### src/rtl/dmem_copy_engine_if.sv
// Bus bundle for dmem_copy_engine: request/status lines plus the data-memory port.
// The checksum line exists only when DMA_CHECKSUM_EN is defined.
interface dmem_copy_engine_if #(
    parameter int dataWidth = 32,
    parameter int lenWidth  = 6
);
    logic                 start;
    logic [dataWidth-1:0] srcAdrs;
    logic [dataWidth-1:0] dstAdrs;
    logic [lenWidth-1:0]  len;
    logic                 busy;
    logic                 done;
    logic                 err;
    logic                 memWE;
    logic [dataWidth-1:0] memAdrs;
    logic [dataWidth-1:0] memWD;
    logic [dataWidth-1:0] memRData;
    logic [1:0]           dbgState;
`ifdef DMA_CHECKSUM_EN
    logic [dataWidth-1:0] checksum;
`endif

    modport master (
        input  start, srcAdrs, dstAdrs, len, memRData,
        output busy, done, err, memWE, memAdrs, memWD, dbgState
`ifdef DMA_CHECKSUM_EN
        , output checksum
`endif
    );

    modport slave (
        output start, srcAdrs, dstAdrs, len, memRData,
        input  busy, done, err, memWE, memAdrs, memWD, dbgState
`ifdef DMA_CHECKSUM_EN
        , input checksum
`endif
    );
endinterface

### src/rtl/dmem_copy_engine.sv
// Block-copy bus master: reads len words from srcAdrs and writes them ascending to dstAdrs.
// Optional running checksum of copied words when DMA_CHECKSUM_EN is defined.
module dmem_copy_engine #(
    parameter int dataWidth = 32,
    parameter int memDepth  = 48,
    parameter int lenWidth  = 6
) (
    input  logic                  CLK,
    input  logic                  RST_N,
    dmem_copy_engine_if.master    bus
);
    // Handshake: start is a one-cycle request honoured only in IDLE (never queued);
    // done is a one-cycle completion pulse, and busy marks ownership of the memory port.
    localparam int AW = dataWidth + 1;

    typedef enum logic [1:0] {
        S_IDLE  = 2'd0,
        S_READ  = 2'd1,
        S_WRITE = 2'd2,
        S_DONE  = 2'd3
    } state_t;

    state_t               r_state, w_next;
    logic [dataWidth-1:0] r_src, r_dst, r_buf, r_adrs_hold;
    logic [lenWidth-1:0]  r_len, r_cnt;
    logic                 r_err;
    logic [AW-1:0]        w_src_end, w_dst_end;
    logic                 w_range_bad, w_last, w_accept;
    logic [dataWidth-1:0] w_adrs;

    // One extra bit so address + len can never wrap past the range check.
    assign w_src_end   = {1'b0, bus.srcAdrs} + AW'(bus.len);
    assign w_dst_end   = {1'b0, bus.dstAdrs} + AW'(bus.len);
    assign w_range_bad = (w_src_end > AW'(memDepth)) || (w_dst_end > AW'(memDepth));
    assign w_last      = ({1'b0, r_cnt} + (lenWidth+1)'(1)) == {1'b0, r_len};

    always_ff @(posedge CLK or negedge RST_N) begin
        if (!RST_N) r_state <= S_IDLE;
        else        r_state <= w_next;
    end

    always_comb begin
        w_next    = r_state;
        w_accept  = 1'b0;
        w_adrs    = r_adrs_hold;
        bus.busy  = 1'b0;
        bus.done  = 1'b0;
        bus.memWE = 1'b0;
        case (r_state)
            S_IDLE: begin
                if (bus.start) begin
                    w_accept = 1'b1;
                    if (bus.len == '0 || w_range_bad) w_next = S_DONE;
                    else                              w_next = S_READ;
                end
            end
            S_READ: begin
                bus.busy = 1'b1;
                w_adrs   = r_src + dataWidth'(r_cnt);
                w_next   = S_WRITE;
            end
            S_WRITE: begin
                bus.busy  = 1'b1;
                bus.memWE = 1'b1;
                w_adrs    = r_dst + dataWidth'(r_cnt);
                w_next    = w_last ? S_DONE : S_READ;
            end
            S_DONE: begin
                bus.done = 1'b1;
                w_next   = S_IDLE;
            end
            default: w_next = S_IDLE;
        endcase
    end

`ifdef DMA_CHECKSUM_EN
    logic [dataWidth-1:0] r_sum;
    assign bus.checksum = r_sum;
`endif

    always_ff @(posedge CLK or negedge RST_N) begin
        if (!RST_N) begin
            r_src       <= '0;
            r_dst       <= '0;
            r_len       <= '0;
            r_cnt       <= '0;
            r_buf       <= '0;
            r_adrs_hold <= '0;
            r_err       <= 1'b0;
`ifdef DMA_CHECKSUM_EN
            r_sum       <= '0;
`endif
        end else begin
            case (r_state)
                S_IDLE: begin
                    if (w_accept) begin
                        r_src <= bus.srcAdrs;
                        r_dst <= bus.dstAdrs;
                        r_len <= bus.len;
                        r_cnt <= '0;
                        // A zero-length request is a clean no-op even if the base is out of range.
                        r_err <= (bus.len != '0) && w_range_bad;
`ifdef DMA_CHECKSUM_EN
                        r_sum <= '0;
`endif
                    end
                end
                S_READ: begin
                    r_buf       <= bus.memRData;
                    r_adrs_hold <= w_adrs;
                end
                S_WRITE: begin
                    r_cnt       <= r_cnt + 1'b1;
                    r_adrs_hold <= w_adrs;
`ifdef DMA_CHECKSUM_EN
                    r_sum       <= r_sum + r_buf;
`endif
                end
                default: ;
            endcase
        end
    end

    assign bus.memAdrs  = w_adrs;
    assign bus.memWD    = r_buf;
    assign bus.err      = r_err;
    assign bus.dbgState = r_state;
endmodule

### src/flat_wrapper.sv
// flat-port wrapper written by rule: the top's interface ports become plain ports
module dmem_copy_engine_flat 
#(
    parameter int dataWidth = 32,
    parameter int memDepth  = 48,
    parameter int lenWidth  = 6
)
  (CLK, RST_N, bus_start, bus_srcAdrs, bus_dstAdrs, bus_len, bus_memRData, bus_busy, bus_done, bus_err, bus_memWE, bus_memAdrs, bus_memWD, bus_dbgState);
  dmem_copy_engine_if #(.dataWidth(dataWidth), .lenWidth(lenWidth)) bus_i ();
  input  logic CLK;
  input  logic RST_N;
  input wire logic [$bits(bus_i.start)-1:0] bus_start;
  input wire logic [$bits(bus_i.srcAdrs)-1:0] bus_srcAdrs;
  input wire logic [$bits(bus_i.dstAdrs)-1:0] bus_dstAdrs;
  input wire logic [$bits(bus_i.len)-1:0] bus_len;
  input wire logic [$bits(bus_i.memRData)-1:0] bus_memRData;
  output wire logic [$bits(bus_i.busy)-1:0] bus_busy;
  output wire logic [$bits(bus_i.done)-1:0] bus_done;
  output wire logic [$bits(bus_i.err)-1:0] bus_err;
  output wire logic [$bits(bus_i.memWE)-1:0] bus_memWE;
  output wire logic [$bits(bus_i.memAdrs)-1:0] bus_memAdrs;
  output wire logic [$bits(bus_i.memWD)-1:0] bus_memWD;
  output wire logic [$bits(bus_i.dbgState)-1:0] bus_dbgState;
  assign bus_i.start = bus_start;
  assign bus_i.srcAdrs = bus_srcAdrs;
  assign bus_i.dstAdrs = bus_dstAdrs;
  assign bus_i.len = bus_len;
  assign bus_i.memRData = bus_memRData;
  assign bus_busy = bus_i.busy;
  assign bus_done = bus_i.done;
  assign bus_err = bus_i.err;
  assign bus_memWE = bus_i.memWE;
  assign bus_memAdrs = bus_i.memAdrs;
  assign bus_memWD = bus_i.memWD;
  assign bus_dbgState = bus_i.dbgState;
  dmem_copy_engine #(.dataWidth(dataWidth), .memDepth(memDepth), .lenWidth(lenWidth)) u_core (.CLK(CLK), .RST_N(RST_N), .bus(bus_i));
endmodule
### config.mk
export PLATFORM = asap7
export DESIGN_NAME = dmem_copy_engine_flat
export DESIGN_NICKNAME = d
export VERILOG_FILES = /design/src/rtl/dmem_copy_engine_if.sv /design/src/rtl/dmem_copy_engine.sv /design/src/flat_wrapper.sv
export SDC_FILE = /design/constraint.sdc
export NUM_CORES = 1
export LEC_CHECK = 0
export ABC_AREA = 1
export BUFFER_PORTS_ARGS = -buffer_cell BUFx4_ASAP7_75t_R
export CORE_ASPECT_RATIO = 1.4
export CORE_MARGIN = 1.2
export CORE_UTILIZATION = 40
export CORNER = BC
export CTS_BUF_LIST = BUFx4_ASAP7_75t_R BUFx8_ASAP7_75t_R
export CTS_CLUSTER_SIZE = 24
export DETAILED_ROUTE_END_ITERATION = 12
export PLACE_DENSITY = 0.69
export SLEW_MARGIN = 15
export SYNTH_ARGS = -nofsm -noshare
export SYNTH_HDL_FRONTEND = slang
export SYNTH_SLANG_ARGS = --single-unit
### constraint.sdc
# times in ps, capacitances in fF
create_clock -name CLK -period 660 [get_ports CLK]
set_input_delay 33 -clock CLK [delete_from_list [all_inputs] [get_ports CLK]]
set_output_delay 33 -clock CLK [all_outputs]
set_load 1 [all_outputs]
Yosys cells after proc, flatten, opt, wreduce, memory -nomap -nowiden

Index checks and enable logic that the tools add are counted.

Bits in registers: 143
Word-level logic and storage cells: 44

Add/subtract/negate cells: 6
Order comparisons: 2
Equal/unequal tests: 6
Muxes and demuxes: 12
Reduce and logical (&&, ||, !) cells: 10

Operator list:

| kind                                                            | count |
|---|---|
| adder 32 x 6 -> 33 bit                                          | 2 |
| greater-than comparator 33 x 6 -> 1 bit (second input constant) | 2 |
| adder 32 x 6 -> 32 bit                                          | 2 |
| one-hot mux 32 bit (2 select lines)                             | 1 |
| one-hot mux 6 bit (2 select lines)                              | 1 |
| one-hot mux 2 bit (4 select lines)                              | 1 |
| adder 6 x 1 -> 7 bit (second input constant)                    | 1 |
| equality test 7 x 6 -> 1 bit                                    | 1 |
| adder 6 x 1 -> 6 bit (second input constant)                    | 1 |
| logical NOT 6 bit                                               | 1 |
| 2-to-1 mux 2 bit                                                | 3 |
| 2-to-1 mux 6 bit                                                | 1 |
| nonzero test 6 bit                                              | 1 |
| 2-to-1 mux 1 bit                                                | 5 |
| equality test 2 bit (second input constant)                     | 2 |
| AND reduction 2 bit                                             | 2 |
| equality test 2 x 1 -> 1 bit (second input constant)            | 1 |
| logical NOT 2 bit                                               | 1 |
| logical OR 1 bit                                                | 2 |
| inequality test 2 x 1 -> 1 bit (second input constant)          | 1 |
| inequality test 2 bit (second input constant)                   | 1 |
| nonzero test 2 bit                                              | 1 |
| OR reduction 2 bit                                              | 1 |
| logical AND 1 bit                                               | 1 |

Depth between registers and ports, before layout

Gate-level depths: netlist of the first run.

Depth in word-level cells: 7
Mapped depth: 19
Gate-level depth less buffers: 17

Worst setup path after synthesis of the first run

Ideal clock, no wire load.

Path kind: flip-flop to output port
Start: reg u_core.r_state[1], in the netlist u_core.bus.dbgState[1]
End: out bus_memAdrs[15]
Data arrival time: 368.5 ps
Data required time: 627.0 ps
Slack: 258.5 ps
Stages on the path, launching flop included: 19
Buffers on the path: 3
Cells stage by stage: DFFASRHQNx1 -> BUFx6f -> INVx5 -> NAND2x2 -> BUFx3 -> BUFx3 -> AO21x1 -> AND2x2 -> INVx1 -> FAx1 -> INVx1 -> NOR3x1 -> OAI21x1 -> OAI21x1 -> NAND3x2 -> NOR2x2 -> AND3x1 -> XNOR2x2 -> AO21x1

Longest elaborated chain between the ends: 2

RTL lines:

| item                                                                | RTL line               | source |
|---|---|---|
| from (decl)                                                         | dmem_copy_engine.sv:23 | `state_t r_state, w_next;` |
| from (signal assigned)                                              | dmem_copy_engine.sv:39 | `else r_state <= w_next;` |
| equality test 2 bit or equality test 2 x 1 -> 1 bit (tied branches) | dmem_copy_engine.sv:49 | `case (r_state)` |
| one-hot mux 32 bit (2 select lines) *                               | dmem_copy_engine.sv:49 |  |
| to (decl)                                                           | flat_wrapper.sv:21     | `output wire logic [$bits(bus_i.memAdrs)-1:0] bus_memAdrs;` |

Every way passes the cells marked *; elsewhere a longest branch is shown, timed or not.

Worst setup path after layout of the first run

Start: reg u_core.r_state[0], in the netlist u_core.bus.dbgState[0]
End: out bus_memAdrs[28]

Same word-level chain as after synthesis.

==> metrics.txt, run 1 <==
outcome finished clean; critical path startpoint category register; Fill cells 2,067; Initial Util 0.404; Critical Path Start u_core.bus.dbgState[0]; CP required 627 ps; Ports 175; CP Cell Sequence NAND2x2 -> NOR2x1 -> AO21x1 -> AND2x2 -> INVx1 -> FAx1 -> INVx1 -> NOR3x1 -> OAI21x1 -> OAI21x1 -> NAND3x2 -> NOR3x2 -> NAND2x1 -> OR2x2 -> XOR2x1 -> OAI21x1 -> BUFx4; DR iter-0 viols 217; Area Growth Syn to Fin 19.9%; Pins Over Slew Limit 0; Clock Tree Buf Depth 2; core area 386 µm²; register area 54.2 µm²; Final GP Congestion 0.557; die span in y 25.8 µm; Syn Area/Cell 0.128 µm²; worst vdd rail ir drop 7.05 mV; Post-synth top flop DFFASRHQNx1; area occupied by multi-input gates 89.9 µm²; total CTS buffers 17; Final setup viols 0; R2R setup slack 251 ps; Post-CTS Setup Repair Bufs 0; clock root buffer BUFx8; hold crit path type input port to register; layout net count 1,636; Max Cap Viol 0; min-delay src bus_memRData[17]; Port Buf Inserts 174; Synth cell types 44; Power Density 12,600 mW/mm²; RR Startpoint u_core.bus.dbgState[0]; WHS Path Cells 2; dpl hpwl 2730 µm; ys async rst share 1.00; worst setup path class register to primary output; crit path to bus_memAdrs[28]; Post-DRT Antenna Nets 0; Critical-path top delay cell DFFASRHQNx1; final WL 3360 µm; CTS tree done; Crit path top cell by count OAI21x1; drt drc 0; setup_tns 0 ps; num rows 86; Final min period 497 ps; synthesized area 156 µm²; #FFs+latches synth 143; DP Area 182 µm²; slowest stage delay, CP 95 ps; Slew @ Worst Pin 180 ps; Slew HR 0.437; # diodes 0; gr busiest metal M2; Worst-Skew Late Latency 49 ps; Hold Vio Cnt, Final 0; r2r endpoint u_core.r_adrs_hold[25]; GR Util M2 0.194; drt wl/cell 1.96 µm; Area contributors post-synth DFFASRHQNx1 35%, NOR2x1 8.5%, NAND2x1 8.0%; Die W 19.1 µm; Yosys top cell area share 0.347; clk sinks 143; post-synthesis cell count 1,224; first-pass iteration count of the detailed router 3; achievable frequency 2010 MHz; via count 11,100; YS warnings 1; RSZ-0062 raised after global routing false; static leakage 96.4 nW; CTS clock-pin slew for the worst setup and hold paths 13 ps; GRT Total Usage 0.0824; drt via density 6.50; period utilisation layout 0.753; share of layout cells above drive strength 1 0.273; htree depth 4; die area 492 µm²; M3 usage 0.164; M4 Use GR 0.0239; sequential area share after synthesis 0.347; reg2reg path depth 13; GR Overflow Total 0; CP endpoint kind primary output; pin count of the biggest net entering global routing 83; post-CTS sizing 0; post-route cell area 187 µm²; vias in the first global route 10,100; Worst EP arrival 464 ps; final clock skew 3.29 ps; first-pass GRT wire length 5240 µm; largest area contributor in the netlist DFFASRHQNx1; crit-path max FO 18
[synthesized netlist by cell type, types with 6 or more instances]
cell / instances
AND2x2: 37
AND3x1: 47
AND4x1: 14
AO21x1: 125
AO32x1: 9
AOI21x1: 48
BUFx2: 39
BUFx6f: 7
DFFASRHQNx1: 143
INVx1: 169
NAND2x1: 142
NAND2x2: 6
NAND3x1: 23
NOR2x1: 152
NOR3x1: 16
OA21x2: 63
OAI21x1: 54
OAI22x1: 14
OR2x2: 12
XNOR2x2: 13
XOR2x2: 45
[logic make-up (layout without fill, tap and decap cells)]
family / Yosys count / in the layout / share of synthesized area
buf+inv: 224 / 400 / 0.0776
compound gates: 321 / 321 / 0.215
other cells: 1 / 143 / 0.000280
xor+xnor: 63 / 63 / 0.0652
flops: 143 / 143 / 0.347
fa+ha+maj: 2 / 2 / 0.00215
simple gates: 470 / 470 / 0.293
[repair_timing]
item,in CTS,in global routing
hold endpoints to repair,0,15
hold buffers,0,15
endpoints found under the setup margin,0,0
[worst min-delay path by stage]
| stage | to | slack [ps] |
|---|---|---|
| detailed placement | u_core.r_adrs_hold[4] | 40 |
| global route | u_core.bus.memWD[19] | 0.03 |
| finish | u_core.bus.memWD[17] | 3 |
| floorplan | u_core.bus.dbgState[0] | 16 |
| CTS | u_core.r_dst[0] | 0.4 |
| global placement | u_core.r_adrs_hold[4] | 40 |
[power breakdown]
part / switching (mW) / internal [mW]
logic: 0.707 / 0.700
registers: 0.116 / 0.557
clock network: 0.125 / 0.151
[layout by cell type, fill, tap and decap left out, types with 3 or more instances in the layout]
| master | count |
|---|---|
| NAND2x1 | 141 |
| AND5x1 | 3 |
| INVx5 | 3 |
| NOR2x1 | 151 |
| INVx2 | 4 |
| XOR2x1 | 5 |
| BUFx3 | 6 |
| TIEHIx1 | 143 |
| XNOR2x2 | 13 |
| INVx1 | 168 |
| AND4x1 | 14 |
| XOR2x2 | 45 |
| OR4x1 | 5 |
| AND3x1 | 47 |
| BUFx4 | 176 |
| AO32x1 | 9 |
| OAI22x1 | 14 |
| NAND3x2 | 3 |
| NAND3x1 | 23 |
| AO21x1 | 125 |
| OAI21x1 | 54 |
| DFFASRHQNx1 | 143 |
| AOI21x1 | 48 |
| OR3x1 | 3 |
| BUFx8 | 20 |
| NOR3x1 | 16 |
| OR2x2 | 12 |
| AND2x2 | 37 |
| NOR2x2 | 4 |
| NAND2x2 | 7 |
| INVx4 | 3 |
| BUFx2 | 15 |
| OA21x2 | 63 |
[worst max-delay path, delay by kind of cell, from the launching register on]
family	cells	cell delay [ps]
simple gates	8	166
flops	1	95
compound gates	4	58
buf+inv	3	47
fa+ha+maj	1	20
xor+xnor	1	19
[flip-flops by register name, summed over array words and instances (netlist names)]
| name | count |
|---|---|
| u_core.bus.dbgState | 2 |
| u_core.bus.err | 1 |
| u_core.bus.memWD | 32 |
| u_core.r_adrs_hold | 32 |
| u_core.r_cnt | 6 |
| u_core.r_dst | 32 |
| u_core.r_len | 6 |
| u_core.r_src | 32 |
[final cells by class]
| type | count | area share |
|---|---|---|
| clock inverters | 9 | 0.00389 |
| well taps | 172 | 0.0268 |
| clock buffers | 22 | 0.0198 |
| repair buffers | 197 | 0.105 |
| inverters | 172 | 0.0410 |
| flip-flops and latches | 143 | 0.290 |
| tie cells | 143 | 0.0334 |
| multi-input cells | 856 | 0.480 |
[metrics by stage]
stage | setup slack, ps | utilization | hold WS (ps) | power [mW] | cells
global placement | 217 | 0.470 | 40.2 | 2.08 | 1668
CTS | 155 | 0.482 | 0.359 | 2.37 | 1699
finish | 163 | 0.485 | 3.41 | 2.36 | 1714
detailed placement | 211 | 0.470 | 40.5 | 2.09 | 1668
floorplan | 259 | - | 16.1 | 1.75 | 1366
global route | 140 | 0.485 | 0.0331 | 2.45 | 1714
[routing by layer]
metal  wire (µm)  vias to the layer above
M1             -                     4425
M2          1340                     6125
M3          1650                      529
M4           296                       64
M5            77                        0
M6             0                        0
M7             0                        -
(Power assumes the default switching activity.)
==> run 2, diff against run 1 <==
--- a/config.mk
+++ b/config.mk
@@ -14,7 +14,7 @@
 export CTS_BUF_LIST = BUFx4_ASAP7_75t_R BUFx8_ASAP7_75t_R
 export CTS_CLUSTER_SIZE = 24
 export DETAILED_ROUTE_END_ITERATION = 12
-export PLACE_DENSITY = 0.69
+export PLACE_DENSITY = 0.71
 export SLEW_MARGIN = 15
 export SYNTH_ARGS = -nofsm -noshare
 export SYNTH_HDL_FRONTEND = slang
==> constraint.sdc (replaced) <==
# times in ps, capacitances in fF
create_clock -name CLK -period 440 [get_ports CLK]
set_input_delay 22 -clock CLK [delete_from_list [all_inputs] [get_ports CLK]]
set_output_delay 22 -clock CLK [all_outputs]
set_load 1 [all_outputs]
==> metrics.txt, run 2 (synthesized netlist as in run 1, its figures left out) <==
Worst-Skew Late Latency 50 ps; post-route cell area 193 µm²; CTS tree done; via count 11,500; Critical Path Start u_core.bus.dbgState[1]; r2r endpoint u_core.r_adrs_hold[25]; Pins Over Slew Limit 0; die span in y 25.8 µm; share of layout cells above drive strength 1 0.306; RSZ-0062 raised after global routing false; total CTS buffers 17; htree depth 4; Ports 175; Hold Vio Cnt, Final 9; Final GP Congestion 0.549; layout net count 1,708; die area 492 µm²; pre-CTS WS 45.9 ps; Clock Tree Buf Depth 2; Fill cells 2,052; failing checks hold timing; commonest cells after routing, fill and taps aside 178 x BUFx4, 168 x INVx1, 151 x NOR2x1, 143 x DFFASRHQNx1, 143 x TIEHIx1; Final setup viols 0; CP Cell Sequence INVx5 -> NAND2x2 -> NOR2x1 -> AO21x1 -> AND2x2 -> INVx1 -> FAx1 -> INVx1 -> NOR3x1 -> OAI21x1 -> OAI21x1 -> NAND3x2 -> NOR3x2 -> BUFx3 -> AND4x1 -> OAI21x1 -> OAI21x1 -> BUFx4; first-pass iteration count of the detailed router 3; DP Cell Count 1,670; Critical-path top delay cell DFFASRHQNx1; worst setup path class register to primary output; setup_tns 0 ps; Initial Util 0.404; static leakage 100 nW; DR iter-0 viols 191; worst hold slack -1.86 ps; Final Worst Setup Slack 20.4 ps; drt drc 0; R2R setup slack 97 ps; Max Cap Viol 0; Final Util 0.499; pin count of the biggest net entering global routing 86; drt wl/cell 1.89 µm; clock root buffer BUFx8; CTS clock-pin slew for the worst setup and hold paths 12 ps; Power Density 18,400 mW/mm²; Area Growth Syn to Fin 23.4%; slowest stage delay, CP 52 ps; GR Overflow Total 0; Port Buf Inserts 174; core area 386 µm²; CP required 418 ps; reg2reg path depth 15; outcome finished, violations left; post-route insts no fill 1,787; RR Startpoint u_core.bus.dbgState[1]; first-pass GRT wire length 5360 µm; Die W 19.1 µm; most common cell after layout, fill and taps aside BUFx4; DP Area 182 µm²; Crit path top cell by count OAI21x1; total power 3.55 mW; critical path startpoint category register; hold crit path type input port to async pin; drt via density 6.42; Slew HR 0.231; clk sinks 143; final WL 3380 µm; CP endpoint kind primary output; Post-DRT Antenna Nets 0; GRT Total Usage 0.0836; worst vdd rail ir drop 10.7 mV; num rows 86; period utilisation layout 0.954; Final min period 420 ps; crit-path max FO 6; dpl hpwl 2720 µm; Slew @ Worst Pin 246 ps; # diodes 0; achievable frequency 2380 MHz; final clock skew 3.50 ps; vias in the first global route 10,600; Worst EP arrival 398 ps
## run 2: how the worst max path moves through the flow
stage,to,slack (ps),cells after the start
floorplan,bus_memAdrs[15],50,18
global placement,bus_memAdrs[28],51,16
detailed placement,bus_memAdrs[28],46,16
CTS,bus_memAdrs[28],6,16
global route,bus_memAdrs[25],2,18
finish,bus_memAdrs[25],20,18
## run 2: final cells by class
type | instances | area [µm²] | area share
Inverter | 172 | 7.68 | 0.0399
Tie cell | 143 | 6.25 | 0.0325
Tap cell | 172 | 5.02 | 0.0260
Clock inverter | 11 | 0.787 | 0.00409
Clock buffer | 21 | 3.46 | 0.0179
Sequential cell | 143 | 54.2 | 0.281
Timing Repair Buffer | 269 | 25.4 | 0.132
Multi-Input combinational cell | 856 | 89.9 | 0.467
## run 2: repair_timing
action	CTS	global route
pin swaps	3	3
hold buffers	70	1
resized for setup	1	1
setup endpoints to repair	14	13
setup buffers	4	10
hold endpoints to repair	70	11
## run 2: critical path, delay by kind of cell, from the launching register on
kind            cells  cell delay, ps
simple gates        7             123
buf+inv             5              75
compound gates      5              74
flops               1              52
fa+ha+maj           1              19
## run 2: metal layers
layer | GRT usage | wire [µm] | part of all wire | up-vias
M5 | 0.0200 | 80 | 0.024 | 0
M1 | - | - | - | 4571
M7 | 0 | 0 | 0 | -
M4 | 0.0256 | 335 | 0.099 | 58
M2 | 0.194 | 1310 | 0.39 | 6280
M6 | 0 | 0 | 0 | 0
M3 | 0.168 | 1650 | 0.49 | 562
## run 2: where the power goes
group	switching (mW)	internal, mW
sequential	0.158	0.836
combinational	1.09	1.08
clock	0.186	0.211
==> run 3, diff against run 2 <==
--- a/config.mk
+++ b/config.mk
@@ -15,6 +15,7 @@
 export CTS_CLUSTER_SIZE = 24
 export DETAILED_ROUTE_END_ITERATION = 12
 export PLACE_DENSITY = 0.71
+export SKIP_LAST_GASP = 1
 export SLEW_MARGIN = 15
 export SYNTH_ARGS = -nofsm -noshare
 export SYNTH_HDL_FRONTEND = slang
==> constraint.sdc (replaced) <==
# times in ps, capacitances in fF
create_clock -name CLK -period 440 [get_ports CLK]
set_input_delay 88 -clock CLK [delete_from_list [all_inputs] [get_ports CLK]]
set_output_delay 88 -clock CLK [all_outputs]
set_load 1 [all_outputs]
==> metrics.txt, run 3 (synthesized netlist as in run 1, its figures left out) <==
Ports 175; total CTS buffers 17; CP endpoint kind primary output; DP Area 184 µm²; Max Cap Viol 0; Worst-Skew Late Latency 49 ps; GRT Total Usage 0.0850; vias in the first global route 10,400; Final setup viols 22; via count 11,400; Critical-path top delay cell DFFASRHQNx1; Initial Util 0.404; Final Util 0.497; achievable frequency 2140 MHz; failing checks setup timing; crit-path max FO 5; Area Growth Syn to Fin 22.9%; commonest cells after routing, fill and taps aside 167 x INVx1, 155 x BUFx4, 151 x NOR2x1, 143 x DFFASRHQNx1, 143 x TIEHIx1; num rows 86; Die W 19.1 µm; Final min period 468 ps; dpl hpwl 2750 µm; drt via density 6.52; drt wl/cell 1.96 µm; worst hold slack 40.5 ps; Hold Vio Cnt, Final 0; critical path startpoint category register; clk sinks 143; Port Buf Inserts 174; # diodes 0; Power Density 19,200 mW/mm²; share of layout cells above drive strength 1 0.294; first-pass GRT wire length 5420 µm; die span in y 25.8 µm; CTS clock-pin slew for the worst setup and hold paths 12 ps; layout net count 1,671; CP required 352 ps; die area 492 µm²; static leakage 102 nW; Final Worst Setup Slack -27.8 ps; Slew @ Worst Pin 196 ps; CP Cell Sequence INVx6 -> NAND2x2 -> NOR2x1 -> AO21x1 -> AND2x2 -> INVx2 -> FAx1 -> INVx1 -> NOR3x1 -> OAI21x1 -> OAI21x1 -> NAND3x2 -> NOR3x2 -> BUFx6f -> NAND2x1 -> OR2x2 -> XOR2x1 -> OAI21x1 -> BUFx4f; post-route cell area 192 µm²; total power 3.68 mW; worst setup path class register to primary output; RSZ-0062 raised after global routing true; core area 386 µm²; hold crit path type register to register; drt drc 0; htree depth 4; GR Overflow Total 0; clock root buffer BUFx8; outcome finished, violations left; most common cell after layout, fill and taps aside INVx1; first-pass iteration count of the detailed router 4; CTS tree done; Clock Tree Buf Depth 2; worst vdd rail ir drop 9.28 mV; Pins Over Slew Limit 0; DR iter-0 viols 271; Fill cells 2,015; Crit path top cell by count OAI21x1; final WL 3430 µm; Slew HR 0.388; final clock skew 3.34 ps; pin count of the biggest net entering global routing 75; Worst EP arrival 380 ps; Post-DRT Antenna Nets 0; period utilisation layout 1.06; slowest stage delay, CP 54 ps; Final GP Congestion 0.576
## run 3: cell types whose count changed in the layout (fill, tap and decap cells not counted), sizes merged
| cell | before | now |
|---|---|---|
| BUF | 290 | 251 |
| INV | 183 | 182 |
## run 3: final timing paths
| kind | endpoint | slack, ps | cells past startpoint | start |
|---|---|---|---|---|
| setup / recovery | bus_memAdrs[28] | -28 | 19 | u_core.bus.dbgState[1] |
| hold / removal | u_core.r_adrs_hold[4] | 40 | 1 | u_core.r_adrs_hold[4] |
| setup reg to reg | u_core.r_adrs_hold[12] | 94 | 19 | u_core.bus.dbgState[1] |
| hold reg to reg | u_core.r_adrs_hold[4] | 40 | 1 | u_core.r_adrs_hold[4] |
| max in group asynchronous | u_core.r_src[31] | 255 | 2 | RST_N |
| min in group asynchronous | u_core.r_adrs_hold[31] | 56 | 1 | RST_N |
## run 3: metrics by stage
stage                     TNS (ps)  worst slack, ps  cells
after floorplan              -41.0            -9.84   1366
after global placement           0             5.34   1685
after detailed placement         0             3.48   1685
after CTS                     -489            -31.5   1735
after global routing          -878            -47.1   1747
final                         -429            -27.8   1747
## run 3: critical path, delay by kind of cell, from the launching register on
kind	cells	cell delay (ps)
simple gates	8	117
buf+inv	5	63
compound gates	4	57
flops	1	54
xor+xnor	1	18
fa+ha+maj	1	16
## run 3: metal layers
metal | part of all wire | vias to the layer above | global-route usage | wire (µm)
M1 | - | 4491 | - | -
M2 | 0.38 | 6309 | 0.198 | 1320
M3 | 0.50 | 542 | 0.172 | 1720
M4 | 0.091 | 57 | 0.0249 | 312
M5 | 0.022 | 0 | 0.0197 | 74
M6 | 0 | 0 | 0 | 0
M7 | 0 | - | 0 | 0
## run 3: final cells by class
| type | count | area, µm² | share of cell area |
|---|---|---|---|
| Inverter | 172 | 7.71 | 0.0402 |
| Tap cell | 172 | 5.02 | 0.0261 |
| Sequential cell | 143 | 54.2 | 0.282 |
| Timing Repair Buffer | 232 | 24.2 | 0.126 |
| Clock buffer | 19 | 3.25 | 0.0169 |
| Clock inverter | 10 | 0.802 | 0.00418 |
| Multi-Input combinational cell | 856 | 90.5 | 0.472 |
| Tie cell | 143 | 6.25 | 0.0326 |
## run 3: where the power goes
| group | internal [mW] | switching, mW | total, mW | leakage (nW) |
|---|---|---|---|---|
| Clock | 0.202 | 0.186 | 0.388 | 3.39 |
| Sequential | 0.836 | 0.158 | 0.993 | 16.7 |
| Combinational | 1.17 | 1.13 | 2.30 | 82.0 |
| Total | 2.20 | 1.48 | 3.68 | 102 |
## run 3: what timing repair did
| action | 4_1_cts | 5_1_grt |
|---|---|---|
| pin swaps | 31 | 26 |
| hold buffers | 0 | 0 |
| gates cloned | 2 | 0 |
| setup buffers | 20 | 13 |
| resized for setup | 29 | 9 |
| endpoints found under the setup margin | 24 | 25 |
